<file path="config.mk">
export PLATFORM = ihp-sg13g2
export DESIGN_NAME = sha256_msg_padder
export DESIGN_NICKNAME = d
export VERILOG_FILES = /design/src/rtl/sha256_msg_padder.sv
export SDC_FILE = /design/constraint.sdc
export NUM_CORES = 1
export LEC_CHECK = 0
export BUFFER_PORTS_ARGS = -buffer_cell sg13g2_buf_2
export CORE_ASPECT_RATIO = 0.5
export CORE_MARGIN = 35
export CORE_UTILIZATION = 40
export DETAILED_ROUTE_END_ITERATION = 10
export GPL_TIMING_DRIVEN = 0
export SYNTH_ARGS = -nofsm -noshare
export SYNTH_HDL_FRONTEND = slang
export SYNTH_SLANG_ARGS = --single-unit
</file>
<file path="constraint.sdc">
create_clock -name clk -period 2.8 [get_ports clk]
set_input_delay 0.56 -clock clk [delete_from_list [all_inputs] [get_ports clk]]
set_output_delay 0.56 -clock clk [all_outputs]
set_load 0.03 [all_outputs]
</file>
<file path="src/rtl/sha256_msg_padder.sv">
// Purpose: SHA-256 front end. Takes 1/2/4-byte beats and emits padded 512-bit blocks as 16 big-endian words.
// Latency: word 0 of a data block is valid the cycle after the filling beat; final block 2 cycles after end of message.
// Backpressure: ready drops while a block drains; word_out and its flags hold while word_ready is low.
// Optional: define SHA_PAD_STATS_EN to add the block_count[15:0] output (blocks drained in the current message).
module sha256_msg_padder #(
  parameter int IN_BYTES = 1,
  parameter int LEN_W    = 64
) (
  input  logic                          clk,
  input  logic                          rst,
  input  logic                          enable,
  input  logic [8*IN_BYTES-1:0]         data_in,
  input  logic                          data_valid,
  input  logic [$clog2(IN_BYTES+1)-1:0] data_bytes,
  input  logic                          end_of_file,
  output logic                          ready,
  output logic [31:0]                   word_out,
  output logic                          word_valid,
  input  logic                          word_ready,
  output logic                          word_first,
  output logic                          block_last,
  output logic                          msg_done
`ifdef SHA_PAD_STATS_EN
  ,
  output logic [15:0]                   block_count
`endif
);

  typedef enum logic [2:0] {S_IDLE, S_FILL, S_PAD, S_LEN, S_DRAIN} state_t;

  state_t           state;
  state_t           ret;        // where to go after a non-final block drains
  logic             final_blk;  // block currently draining is the last one of the message
  logic [7:0]       mem [64];   // block buffer, byte 0 is the first byte of the block
  logic [6:0]       pos;        // next free byte in the block, 0..64
  logic [3:0]       widx;       // word currently presented during drain
  logic [LEN_W-1:0] len_cnt;    // message length in bits, wraps modulo 2^LEN_W

  logic [6:0]       beat_bytes;
  logic [6:0]       pos_next;
  logic [LEN_W-1:0] len_add;
  logic [63:0]      len64;

  // Decode the current beat: final beats use data_bytes, all others are full.
  always_comb begin
    beat_bytes = end_of_file ? 7'(data_bytes) : 7'(IN_BYTES);
    pos_next   = pos + beat_bytes;
    len_add    = LEN_W'(beat_bytes) << 3;
    len64      = 64'(len_cnt);
  end

  // The word on the output is a direct read of the registered buffer; zero outside drain.
  assign word_out = word_valid ? {mem[{widx, 2'd0}], mem[{widx, 2'd1}],
                                  mem[{widx, 2'd2}], mem[{widx, 2'd3}]} : 32'h0;

  // Control FSM, buffer writes and registered handshake outputs.
  always_ff @(posedge clk) begin
    msg_done <= 1'b0;
    if (rst) begin
      state      <= S_IDLE;
      ret        <= S_FILL;
      final_blk  <= 1'b0;
      pos        <= 7'd0;
      widx       <= 4'd0;
      len_cnt    <= '0;
      ready      <= 1'b0;
      word_valid <= 1'b0;
      word_first <= 1'b0;
      block_last <= 1'b0;
      for (int i = 0; i < 64; i++) mem[i] <= 8'h00;
    end else begin
      case (state)
        S_IDLE: begin
          if (enable) begin
            state   <= S_FILL;
            ready   <= 1'b1;
            pos     <= 7'd0;
            len_cnt <= '0;
          end
        end

        S_FILL: begin
          if (data_valid) begin
            // Beats are aligned to IN_BYTES, so pos+j never leaves the block.
            for (int j = 0; j < IN_BYTES; j++) begin
              if (7'(j) < beat_bytes)
                mem[6'(pos + 7'(j))] <= data_in[8*(IN_BYTES-j)-1 -: 8];
            end
            pos     <= pos_next;
            len_cnt <= len_cnt + len_add;
            if (pos_next == 7'd64) begin
              // Block full: drain it, then either keep filling or pad in a fresh block.
              state      <= S_DRAIN;
              ret        <= end_of_file ? S_PAD : S_FILL;
              final_blk  <= 1'b0;
              ready      <= 1'b0;
              word_valid <= 1'b1;
              word_first <= 1'b1;
            end else if (end_of_file) begin
              state <= S_PAD;
              ready <= 1'b0;
            end
          end else if (end_of_file) begin
            // End marker without data closes the message after the last accepted beat.
            state <= S_PAD;
            ready <= 1'b0;
          end
        end

        S_PAD: begin
          mem[6'(pos)] <= 8'h80;
          if (pos <= 7'd55) begin
            for (int k = 0; k < 8; k++) mem[6'(56 + k)] <= len64[63-8*k -: 8];
            final_blk <= 1'b1;
          end else begin
            // No room for the length field: it goes into an extra all-zero block.
            final_blk <= 1'b0;
            ret       <= S_LEN;
          end
          state      <= S_DRAIN;
          word_valid <= 1'b1;
          word_first <= 1'b1;
        end

        S_LEN: begin
          for (int k = 0; k < 8; k++) mem[6'(56 + k)] <= len64[63-8*k -: 8];
          final_blk  <= 1'b1;
          state      <= S_DRAIN;
          word_valid <= 1'b1;
          word_first <= 1'b1;
        end

        S_DRAIN: begin
          if (word_ready) begin
            if (widx == 4'd15) begin
              for (int i = 0; i < 64; i++) mem[i] <= 8'h00;
              pos        <= 7'd0;
              widx       <= 4'd0;
              word_valid <= 1'b0;
              word_first <= 1'b0;
              block_last <= 1'b0;
              if (final_blk) begin
                state    <= S_IDLE;
                msg_done <= 1'b1;
              end else begin
                state <= ret;
                ready <= (ret == S_FILL);
              end
            end else begin
              widx       <= widx + 4'd1;
              word_first <= 1'b0;
              block_last <= final_blk && (widx == 4'd14);
            end
          end
        end

        default: state <= S_IDLE;
      endcase
    end
  end

`ifdef SHA_PAD_STATS_EN
  // Count drained blocks of the current message, saturating; restarts when a new message is enabled.
  always_ff @(posedge clk) begin
    if (rst) begin
      block_count <= 16'h0000;
    end else if (state == S_IDLE && enable) begin
      block_count <= 16'h0000;
    end else if (state == S_DRAIN && word_ready && widx == 4'd15 && block_count != 16'hFFFF) begin
      block_count <= block_count + 16'h0001;
    end
  end
`endif

endmodule

</file>
Word-level counts from Yosys, hierarchy flattened. Memories as Yosys holds them, arrays and structs flattened. A register that Yosys moved wholly into a read port is not among the register bits. Cells that the tools add are included.

Register bits: 23. RAM bits: 512. Bits of input ports: 15. Output and inout bits: 37. Word-level logic and storage cells: 248. Memories kept: 1.

Eq/ne operators: 15. Add/sub/neg operators: 2. Multiplexer cells: 133. Bitwise logic cells: 68. Order comparisons: 2. Reductions and logical operators: 17.

Memories: mem (depth 64, width 8, rd ports 4, clocked after Yosys merged registers in 4, wr ports 64, RTL line 34) `logic [7:0] mem [64];`.

Operator list (count): 2-to-1 mux 8 bit (66); OR 1 bit (65); 2-to-1 mux 6 bit (9); 2-to-1 mux 1 bit (34); 2-to-1 mux 32 bit (1); 2-to-1 mux 3 bit (10); 2-to-1 mux 7 bit (4); one-hot mux 7 bit (3 select lines) (1); AND reduction 5 bit (3); inequality test 2 bit (second input constant) (7); one-hot mux 1 bit (3 select lines) (4); one-hot mux 3 bit (4 select lines) (1); nonzero test 3 bit (3); equality test 4 bit (second input constant) (2); AND reduction 4 bit (2); OR reduction 8 bit (1); adder 7 x 1 -> 7 bit (1); equality test 7 bit (second input constant) (1); <= comparator 7 x 6 -> 1 bit (second input constant) (1); equality test 3 x 1 -> 1 bit (second input constant) (2); equality test 3 x 2 -> 1 bit (second input constant) (2); one-hot mux 3 bit (2 select lines) (1); AND reduction 3 bit (2); adder 4 x 1 -> 4 bit (second input constant) (1); other kinds (11) (13).

Logic depth before layout (Yosys ltp). Gate-level depths: netlist of run 1.

Depth after elaboration: 10. Mapped depth: 11. Gate-level depth less buffers: 5.

Least setup slack after synthesis of run 1. Ideal clock, no wire load.

Kind: reg-to-output. From: reg with a tool-made name. To: out word_out[13]. Cell stages (with the launch flop): 7. Data required time: 2240 ps. Buffers on the path: 3. Arrival: 1280 ps. Path slack: 960 ps. Cell sequence: dfrbpq_1 > buf_1 > buf_2 > buf_2 > mux4_1 > mux4_1 > and2_1.

RTL lines: end, declared (RTL line 17) `output logic [31:0] word_out,`.

==> flow_summary.ini, run 1 <==
[outcome]
status = finished, violations left
violations = max-fanout violations

[place]
dp.cells = 3024
port-buffer-count = 49
place.detailed.hpwl_um = 126000
gp_congestion = 0.467
pre_cts_ws_ns = -0.476

[worst_setup_path]
reg2reg_from = state[2]$_SDFFE_PP0P_
r2r_cells = 14
worstSetupPathType = in2reg
r2r_end = mem[53][3]$_SDFFCE_PN0P_
startpoint_type = input port
path_max_fanout = 8
rrSetupSlack_ns = 0.08
slowest_delay_ns = 0.39
cp.required_ns = 3.00
end_kind = register
path_cells = buf_2, and2_1, buf_2, and2_1, buf_4, a21oi_1, buf_4, buf_1, buf_4, buf_1, buf_2, buf_1, and2_1, mux2_1
worstPathArrival_ns = 2.96
path_buf_inv = 9
slowest_stage = buf_1
cp_top_family = buffers and inverters

[yosys]
synthesis.area_um2 = 52700
synth_area_leader_cell = dfrbpq_1
syn_inst = 2269
synthFlopType = dfrbpq_1
ys_warn_count = 3
yosys_register_bits = 538
syn_area_per_cell_um2 = 23.2
yosysSeqAreaShare_pct = 50.0
yosys.area.top_type_share_pct = 50.0
yosys-top-cells-count = and2_1, dfrbpq_1, mux2_1
synth_area_leaders = dfrbpq_1, mux2_1, mux4_1, and2_1, buf_8
netlist-cell-type-count = 39
synth_most_common_cell = and2_1

[die]
die_area_um2 = 190000
die_w_um = 583
dieHeight_um = 327
start_util_pct = 40.6
core_region_area_um2 = 130000
rows = 67
io_pins = 52
num_tap_cells = 0

[hold_path]
hold_end = block_last$_SDFFE_PP0P_
worstHoldStart = block_last$_SDFFE_PP0P_
hold_depth = 2
hold_path.class = reg2reg

[global_route]
antenna_found_initial = 2
grt_max_degree = 17
grt_pass1_wl_um = 217000
grt_use_total_pct = 10.9
grt_pass1_vias = 21000
grt_remaining_overflow = 0

[pwr]
powerDensity_nw_per_um2 = 303
leakage_uw = 4.64
ir_drop_mv = 9.93

[routing]
drc = 0
drt_iter0_drc = 1595
drt_wl_total_um = 164000
vias = 20600
wire_per_inst_um = 52.5
final_antenna_net_count = 0
via_per_inst = 6.60
firstDrtPassIters = 5

[finish]
n_antenna_cell = 0
nNetsFinal = 3125
drive_above_1_share_pct = 12.0
layout.cells.non_filler = 3121
n_fill_cell = 7049
area_growth_syn_to_layout_pct = 19.3

[timing]
final.setup.worst_slack_ns = 0.0393
worst_pin_slew_ns = 0.687
fanout_violations = 1
whs_ns = 0.300
period_needed_ns = 2.76
fin_crit_sh_pct = 98.6
fmax_ghz = 0.362
hold_viol_final = 0
fin_skew_ns = 0.0417
rsz0062_at_grt = no
drv_slew = 0
relSlewSlack_pct = 72.6
setup_violations = 0

[clocking]
cts_setup_buffers = 0
cts.clk_slew.worst_paths_ns = 0.03
hold_buffers = 0
h-tree-depth = 4
clock_latency_ns = 0.36
clock_path_buffers = 3
cts_tree = done
clock-root-buffer = buf_16
cts_num_sinks = 538
numCtsBuffers = 85

[run]
drv_cap = 0
-- layer usage --
metal	GRT usage [%]	wire length [µm]	vias up
Metal5	0.612	3060	-
Metal4	0.540	7450	100
Metal3	19.8	80700	810
Metal1	-	-	9657
Metal2	22.8	72500	10000
-- power by group --
group | internal [µW] | switching [µW]
Combinational | 227 | 659
Sequential | 10400 | 9.69
Clock | 5080 | 2590
-- registers in the layout, summed over array words and instances, names as in the netlist, named ones only --
| signal | count |
|---|---|
| word_valid | 1 |
| ret | 2 |
| mem | 512 |
| msg_done | 1 |
| state | 3 |
| ready | 1 |
| pos | 7 |
| widx | 4 |
| block_last | 1 |
| final_blk | 1 |
| word_first | 1 |
-- logic make-up after synthesis --
family          after synthesis  synth area share [%]
xor+xnor                      4                 0.110
buf+inv                     285                  7.18
flops                       538                  50.0
compound gates               42                 0.786
other cells                   1                0.0138
mux                         674                  29.3
simple gates                725                  12.6
-- layout by cell type, fill, tap and decap left out, types with 2 or more instances in the layout --
cell,n
dfrbpq_1,537
nor2b_1,8
or3_1,2
buf_2,127
and3_1,5
a221oi_1,5
nor2_1,17
buf_16,103
dlygate4sd1_1,7
o21ai_1,16
xnor2_1,2
buf_8,59
nand3_1,62
and2_1,570
buf_1,219
nand3b_1,2
nor4_1,3
buf_4,74
mux2_1,513
nor2b_2,2
nand2_1,16
nor3_1,14
and4_1,3
nand2b_1,6
inv_1,9
mux4_1,160
a21oi_1,19
and4_2,2
xor2_1,2
nand4_1,10
tiehi,538
-- per-stage QoR --
stage,utilization (%),instance area (µm²),TNS [ns],power (µW)
after floorplan,-,56600,0,10900
after global placement,43.9,57000,0,11300
after detailed placement,44.8,58200,-17.67,11400
after CTS,48.4,62800,0,18900
after global routing,48.4,62800,0,19300
final,48.4,62800,0,19000
-- what timing repair did --
action | CTS | global route
hold endpoints to repair | 0 | 0
setup endpoints to repair | 31 | 5
resized for setup | 38 | 5
-- worst reg2reg max path: stages, from the launching register on --
cell	delay, ns
dfrbpq_1	0.18
buf_8	0.09
and2_1	0.07
buf_2	0.09
and2_1	0.08
buf_4	0.08
a21oi_1	0.09
buf_4	0.15
buf_1	0.30
buf_4	0.24
buf_1	0.39
buf_2	0.26
buf_1	0.30
and2_1	0.16
mux2_1	0.11
-- cell type report --
cell class	instances	area, µm²	area share [%]
sequential	538	26400	42.0
multi-input combinational	1445	22500	35.8
clock buffer	98	4450	7.08
tie	538	3900	6.21
buffer	273	3730	5.93
timing repair buffer	218	1810	2.88
inverter	11	67.1	0.107
-- worst max path at each step --
stage | startpoint | to | slack (ns) | cells past startpoint
after global placement | register | word_out[17] | 0.07 | 7
after global routing | state[2]$_SDFFE_PP0P_ | mem[53][3]$_SDFFCE_PN0P_ | 0.01 | 14
after floorplan | register | word_out[13] | 0.96 | 6
after CTS | register | word_out[21] | 0.002 | 9
after detailed placement | register | word_out[20] | -0.48 | 9
final | word_ready | mem[53][3]$_SDFFCE_PN0P_ | 0.04 | 14
Note: power is estimated with default switching activity, not from simulation.
==> run 2, diff against run 1 <==
==> constraint.sdc (replaced) <==
create_clock -name clk -period 3.1 [get_ports clk]
set_input_delay 0.62 -clock clk [delete_from_list [all_inputs] [get_ports clk]]
set_output_delay 0.62 -clock clk [all_outputs]
set_load 0.03 [all_outputs]
==> flow_summary.ini, run 2 (same netlist as run 1, synthesis figures left out) <==
[outcome]
status = finished, violations left
violations = max-fanout violations

[clocking]
clock_path_buffers = 3
hold_buffers = 0
cts_setup_buffers = 0
cts_resized = 15
cts_num_sinks = 538
cts_tree = done
cts.clk_slew.worst_paths_ns = 0.02
clock-root-buffer = buf_16
h-tree-depth = 4
numCtsBuffers = 85
clock_latency_ns = 0.36

[place]
gp_congestion = 0.467
port-buffer-count = 49
placed_area_um2 = 58200
place.detailed.hpwl_um = 126000

[finish]
regMostFlops = mem
fin_util_pct = 48.3
n_fill_cell = 7056
top_regs = mem (512), pos (7), widx (4)
seq_area_um2 = 26400
layout_common_cells = and2_1, dfrbpq_1, tiehi
final_common_cell = and2_1
largest_register_ffs = 512
multi_input_area_um2 = 22500
nNetsFinal = 3126
area_growth_syn_to_layout_pct = 19.2
final_cell_area_um2 = 62800
drive_above_1_share_pct = 11.7

[worst_setup_path]
worstSetupPathType = reg2out
path_max_fanout = 8
end_kind = output port
slowest_delay_ns = 0.29
worstPathArrival_ns = 2.40
path_buf_inv = 6
path_cells = buf_2, buf_1, buf_4, buf_1, buf_2, mux4_1, mux4_1, and2_1, buf_2
cpMostUsedCell = buf_2
cp_top_family = buffers and inverters
cp.required_ns = 2.48
startpoint_type = register
slowest_stage = mux4_1

[die]
io_pins = 52
num_tap_cells = 0
rows = 67
start_util_pct = 40.6
dieHeight_um = 327
die_w_um = 583
core_region_area_um2 = 130000
die_area_um2 = 190000

[routing]
drc = 0
wl_metal4_um = 7400
drt_wl_total_um = 164000
top_layer = Metal5
metal2_length_um = 72500
metal3WireLength_um = 81000
firstDrtPassIters = 5
vias = 20500
via_per_inst = 6.57
drt_iter0_drc = 1556
wire_per_inst_um = 52.4
final_antenna_net_count = 0

[pwr]
pwr-share-clk_pct = 40.4
p_sw_uw = 2950
internal_power_uw = 14200
combPwrFrac_pct = 4.6
p_seq_share_pct = 55.0
switching_share_pct = 17.2
leakage_uw = 4.64
powerDensity_nw_per_um2 = 274
ir_drop_mv = 8.97
total_power_uw = 17200

[timing]
period_needed_ns = 3.02
relSlewSlack_pct = 72.0
fanout_violations = 2
whs_ns = 0.300
fin_skew_ns = 0.0387
fmax_ghz = 0.331
setup_violations = 0
tns_ns = 0
worst_pin_slew_ns = 0.701
hold_viol_final = 0
drv_slew = 0
fin_crit_sh_pct = 97.5

[run]
drv_cap = 0

[global_route]
antenna_found_initial = 2
grt_use_total_pct = 10.9
grt_pass1_vias = 21000
grt_remaining_overflow = 0
grt_max_degree = 17
grt_pass1_wl_um = 217000

[hold_path]
hold_path.class = reg2reg
==> run 2: final timing paths <==
| path | depth (start not counted) | end | startpoint | slack [ns] |
|---|---|---|---|---|
| worst max-delay path | 9 | word_out[21] | register | 0.08 |
| worst min-delay path | 2 | block_last$_SDFFE_PP0P_ | block_last$_SDFFE_PP0P_ | 0.30 |
| worst max register to register | 14 | mem[53][3]$_SDFFCE_PN0P_ | state[2]$_SDFFE_PP0P_ | 0.41 |
| worst min register to register | 2 | block_last$_SDFFE_PP0P_ | block_last$_SDFFE_PP0P_ | 0.30 |
==> run 2: layout make-up <==
cell class / count / area share (%)
sequential: 538 / 42.0
tie: 538 / 6.22
buffer: 274 / 5.92
multi-input combinational: 1445 / 35.9
antenna: 3 / 0.0260
clock buffer: 98 / 7.08
inverter: 11 / 0.107
timing repair buffer: 218 / 2.75
==> run 2: worst min-delay path, delay by kind of cell, from the launching register on <==
kind,cells,cell delay [ns]
simple gates,1,0.03
compound gates,1,0.06
flops,1,0.17
==> run 2: routing by layer <==
metal	up-vias	global-route usage, %
Metal4	99	0.499
Metal2	10000	22.8
Metal3	769	19.9
Metal1	9656	-
Metal5	-	0.572
==> run 2: power by group through the flow <==
| stage | Combinational (µW) | Clock (µW) | Sequential [µW] |
|---|---|---|---|
| after floorplan | 369 | 0 | 9510 |
| after global placement | 649 | 0 | 9510 |
| after detailed placement | 764 | 0 | 9510 |
| after CTS | 766 | 6870 | 9440 |
| after global routing | 833 | 7140 | 9430 |
| final | 798 | 6940 | 9440 |
==> run 2: metrics by stage <==
step                setup slack [ns]  cells
floorplan                       1.20   2806
global placement               0.309   2855
detailed placement            -0.236   3024
CTS                           0.0110   3122
global route                -0.00123   3122
finish                        0.0772   3125
==> run 3, diff against run 2 <==
==> constraint.sdc (replaced) <==
create_clock -name clk -period 2.55 [get_ports clk]
set_input_delay 0.51 -clock clk [delete_from_list [all_inputs] [get_ports clk]]
set_output_delay 0.51 -clock clk [all_outputs]
set_load 0.03 [all_outputs]
==> flow_summary.ini, run 3 (same netlist as run 1, synthesis figures left out) <==
[die]
core_region_area_um2 = 130000
rows = 67
die_w_um = 583
die_area_um2 = 190000
start_util_pct = 40.6
dieHeight_um = 327
io_pins = 52
num_tap_cells = 0

[timing]
fanout_violations = 1
rsz0062_at_grt = no
setup_violations = 0
period_needed_ns = 2.51
fin_crit_sh_pct = 98.6
relSlewSlack_pct = 71.9
fmax_ghz = 0.398
final.setup.worst_slack_ns = 0.0368
hold_viol_final = 0
drv_slew = 0
worst_pin_slew_ns = 0.704
fin_skew_ns = 0.0393

[global_route]
grt_remaining_overflow = 0
grt_pass1_wl_um = 217000
antenna_found_initial = 2
grt_max_degree = 17
grt_use_total_pct = 10.9
grt_pass1_vias = 21000

[finish]
top_regs = mem (512), pos (7), widx (4)
nNetsFinal = 3125
layout_common_cells = and2_1, tiehi, dfrbpq_1
n_fill_cell = 7029
final_common_cell = and2_1
largest_register_ffs = 512
layout.cells.non_filler = 3121
regMostFlops = mem
n_antenna_cell = 0
multi_input_area_um2 = 22500
seq_area_um2 = 26400
drive_above_1_share_pct = 12.9
area_growth_syn_to_layout_pct = 19.7

[worst_setup_path]
worstSetupPathType = reg2reg
r2r_cells = 11
slowest_delay_ns = 0.47
cp.required_ns = 2.75
end_kind = register
worstPathArrival_ns = 2.72
cpMostUsedCell = buf_1
startpoint_type = register
path_cells = buf_8, nor2b_2, nand3_1, buf_8, buf_1, and2_1, buf_8, buf_1, buf_1, buf_1, mux2_1
path_max_fanout = 8
slowest_stage = buf_1

[clocking]
cts_tree = done
clock_latency_ns = 0.36
hold_buffers = 0
cts_setup_buffers = 0
h-tree-depth = 4
cts_num_sinks = 538
numCtsBuffers = 85
clock-root-buffer = buf_16
cts.clk_slew.worst_paths_ns = 0.02
clock_path_buffers = 3

[outcome]
status = finished, violations left
violations = max-fanout violations

[routing]
final_antenna_net_count = 0
drt_wl_total_um = 164000
metal2_length_um = 72800
metal3WireLength_um = 80400
via_per_inst = 6.58
drc = 0
drt_iter0_drc = 1585
vias = 20500
wl_metal4_um = 7360
firstDrtPassIters = 5
wire_per_inst_um = 52.5

[pwr]
p_seq_share_pct = 54.9
powerDensity_nw_per_um2 = 331
internal_power_uw = 17300
ir_drop_mv = 6.36
switching_share_pct = 17.2
combPwrFrac_pct = 4.7
pwr-share-clk_pct = 40.4
p_sw_uw = 3580
leakage_uw = 4.64

[place]
place.detailed.hpwl_um = 126000
pre_cts_ws_ns = -0.676
dp.cells = 3024
gp_congestion = 0.467
port-buffer-count = 49

[run]
drv_cap = 0

[hold_path]
hold_path.class = reg2reg
hold_depth = 2
## run 3: worst max-delay path, delay by kind of cell (launching register included)
kind	cells	cell delay, ns
buffers and inverters	7	1.68
and+or+nand+nor	3	0.31
muxes	1	0.21
DFF	1	0.18
## run 3: power groups by stage
stage	logic (µW)	registers [µW]	clock network, µW
2_1_floorplan	449	11600	0
3_3_place_gp	789	11600	0
3_5_place_dp	929	11600	0
4_1_cts	933	11500	8350
5_1_grt	1020	11500	8680
6_report	976	11500	8430
## run 3: worst paths after layout
path / from / to / slack (ns)
worst max-delay path: state[1]$_SDFFE_PP0P_ / mem[1][5]$_SDFFCE_PN0P_ / 0.04
worst min-delay path: block_last$_SDFFE_PP0P_ / block_last$_SDFFE_PP0P_ / 0.30
worst max register to register: state[1]$_SDFFE_PP0P_ / mem[1][5]$_SDFFCE_PN0P_ / 0.04
worst min register to register: block_last$_SDFFE_PP0P_ / block_last$_SDFFE_PP0P_ / 0.30
## run 3: layer usage
layer / GRT usage, % / vias up / part of all wire [%]
Metal1: - / 9651 / -
Metal2: 22.7 / 10000 / 44
Metal3: 19.8 / 762 / 49
Metal4: 0.607 / 108 / 4.5
Metal5: 0.621 / - / 2.0
## run 3: repair_timing
item | 4_1_cts | 5_1_grt
resized for setup | 74 | 17
setup endpoints to repair | 82 | 56
pin swaps | 0 | 0
## run 3: stage by stage
| stage | hold slack (ns) | instance area (µm²) | TNS [ns] | utilization [%] | power [µW] |
|---|---|---|---|---|---|
| 2_1_floorplan | 0.287 | 56600 | 0 | - | 12000 |
| 3_3_place_gp | 0.298 | 57000 | -0.487 | 43.9 | 12400 |
| 3_5_place_dp | 0.295 | 58200 | -65.61 | 44.8 | 12500 |
| 4_1_cts | 0.303 | 62900 | 0 | 48.5 | 20800 |
| 5_1_grt | 0.349 | 63000 | 0 | 48.5 | 21200 |
| 6_report | 0.300 | 63000 | 0 | 48.5 | 20900 |
## run 3: area by class of cell
cell class / count / share of cell area (%)
plain buffers: 273 / 5.98
clock buffers: 98 / 7.05
repair buffers: 218 / 3.10
tie cells: 538 / 6.20
flip-flops and latches: 538 / 41.8
inverters: 11 / 0.107
multi-input cells: 1445 / 35.7
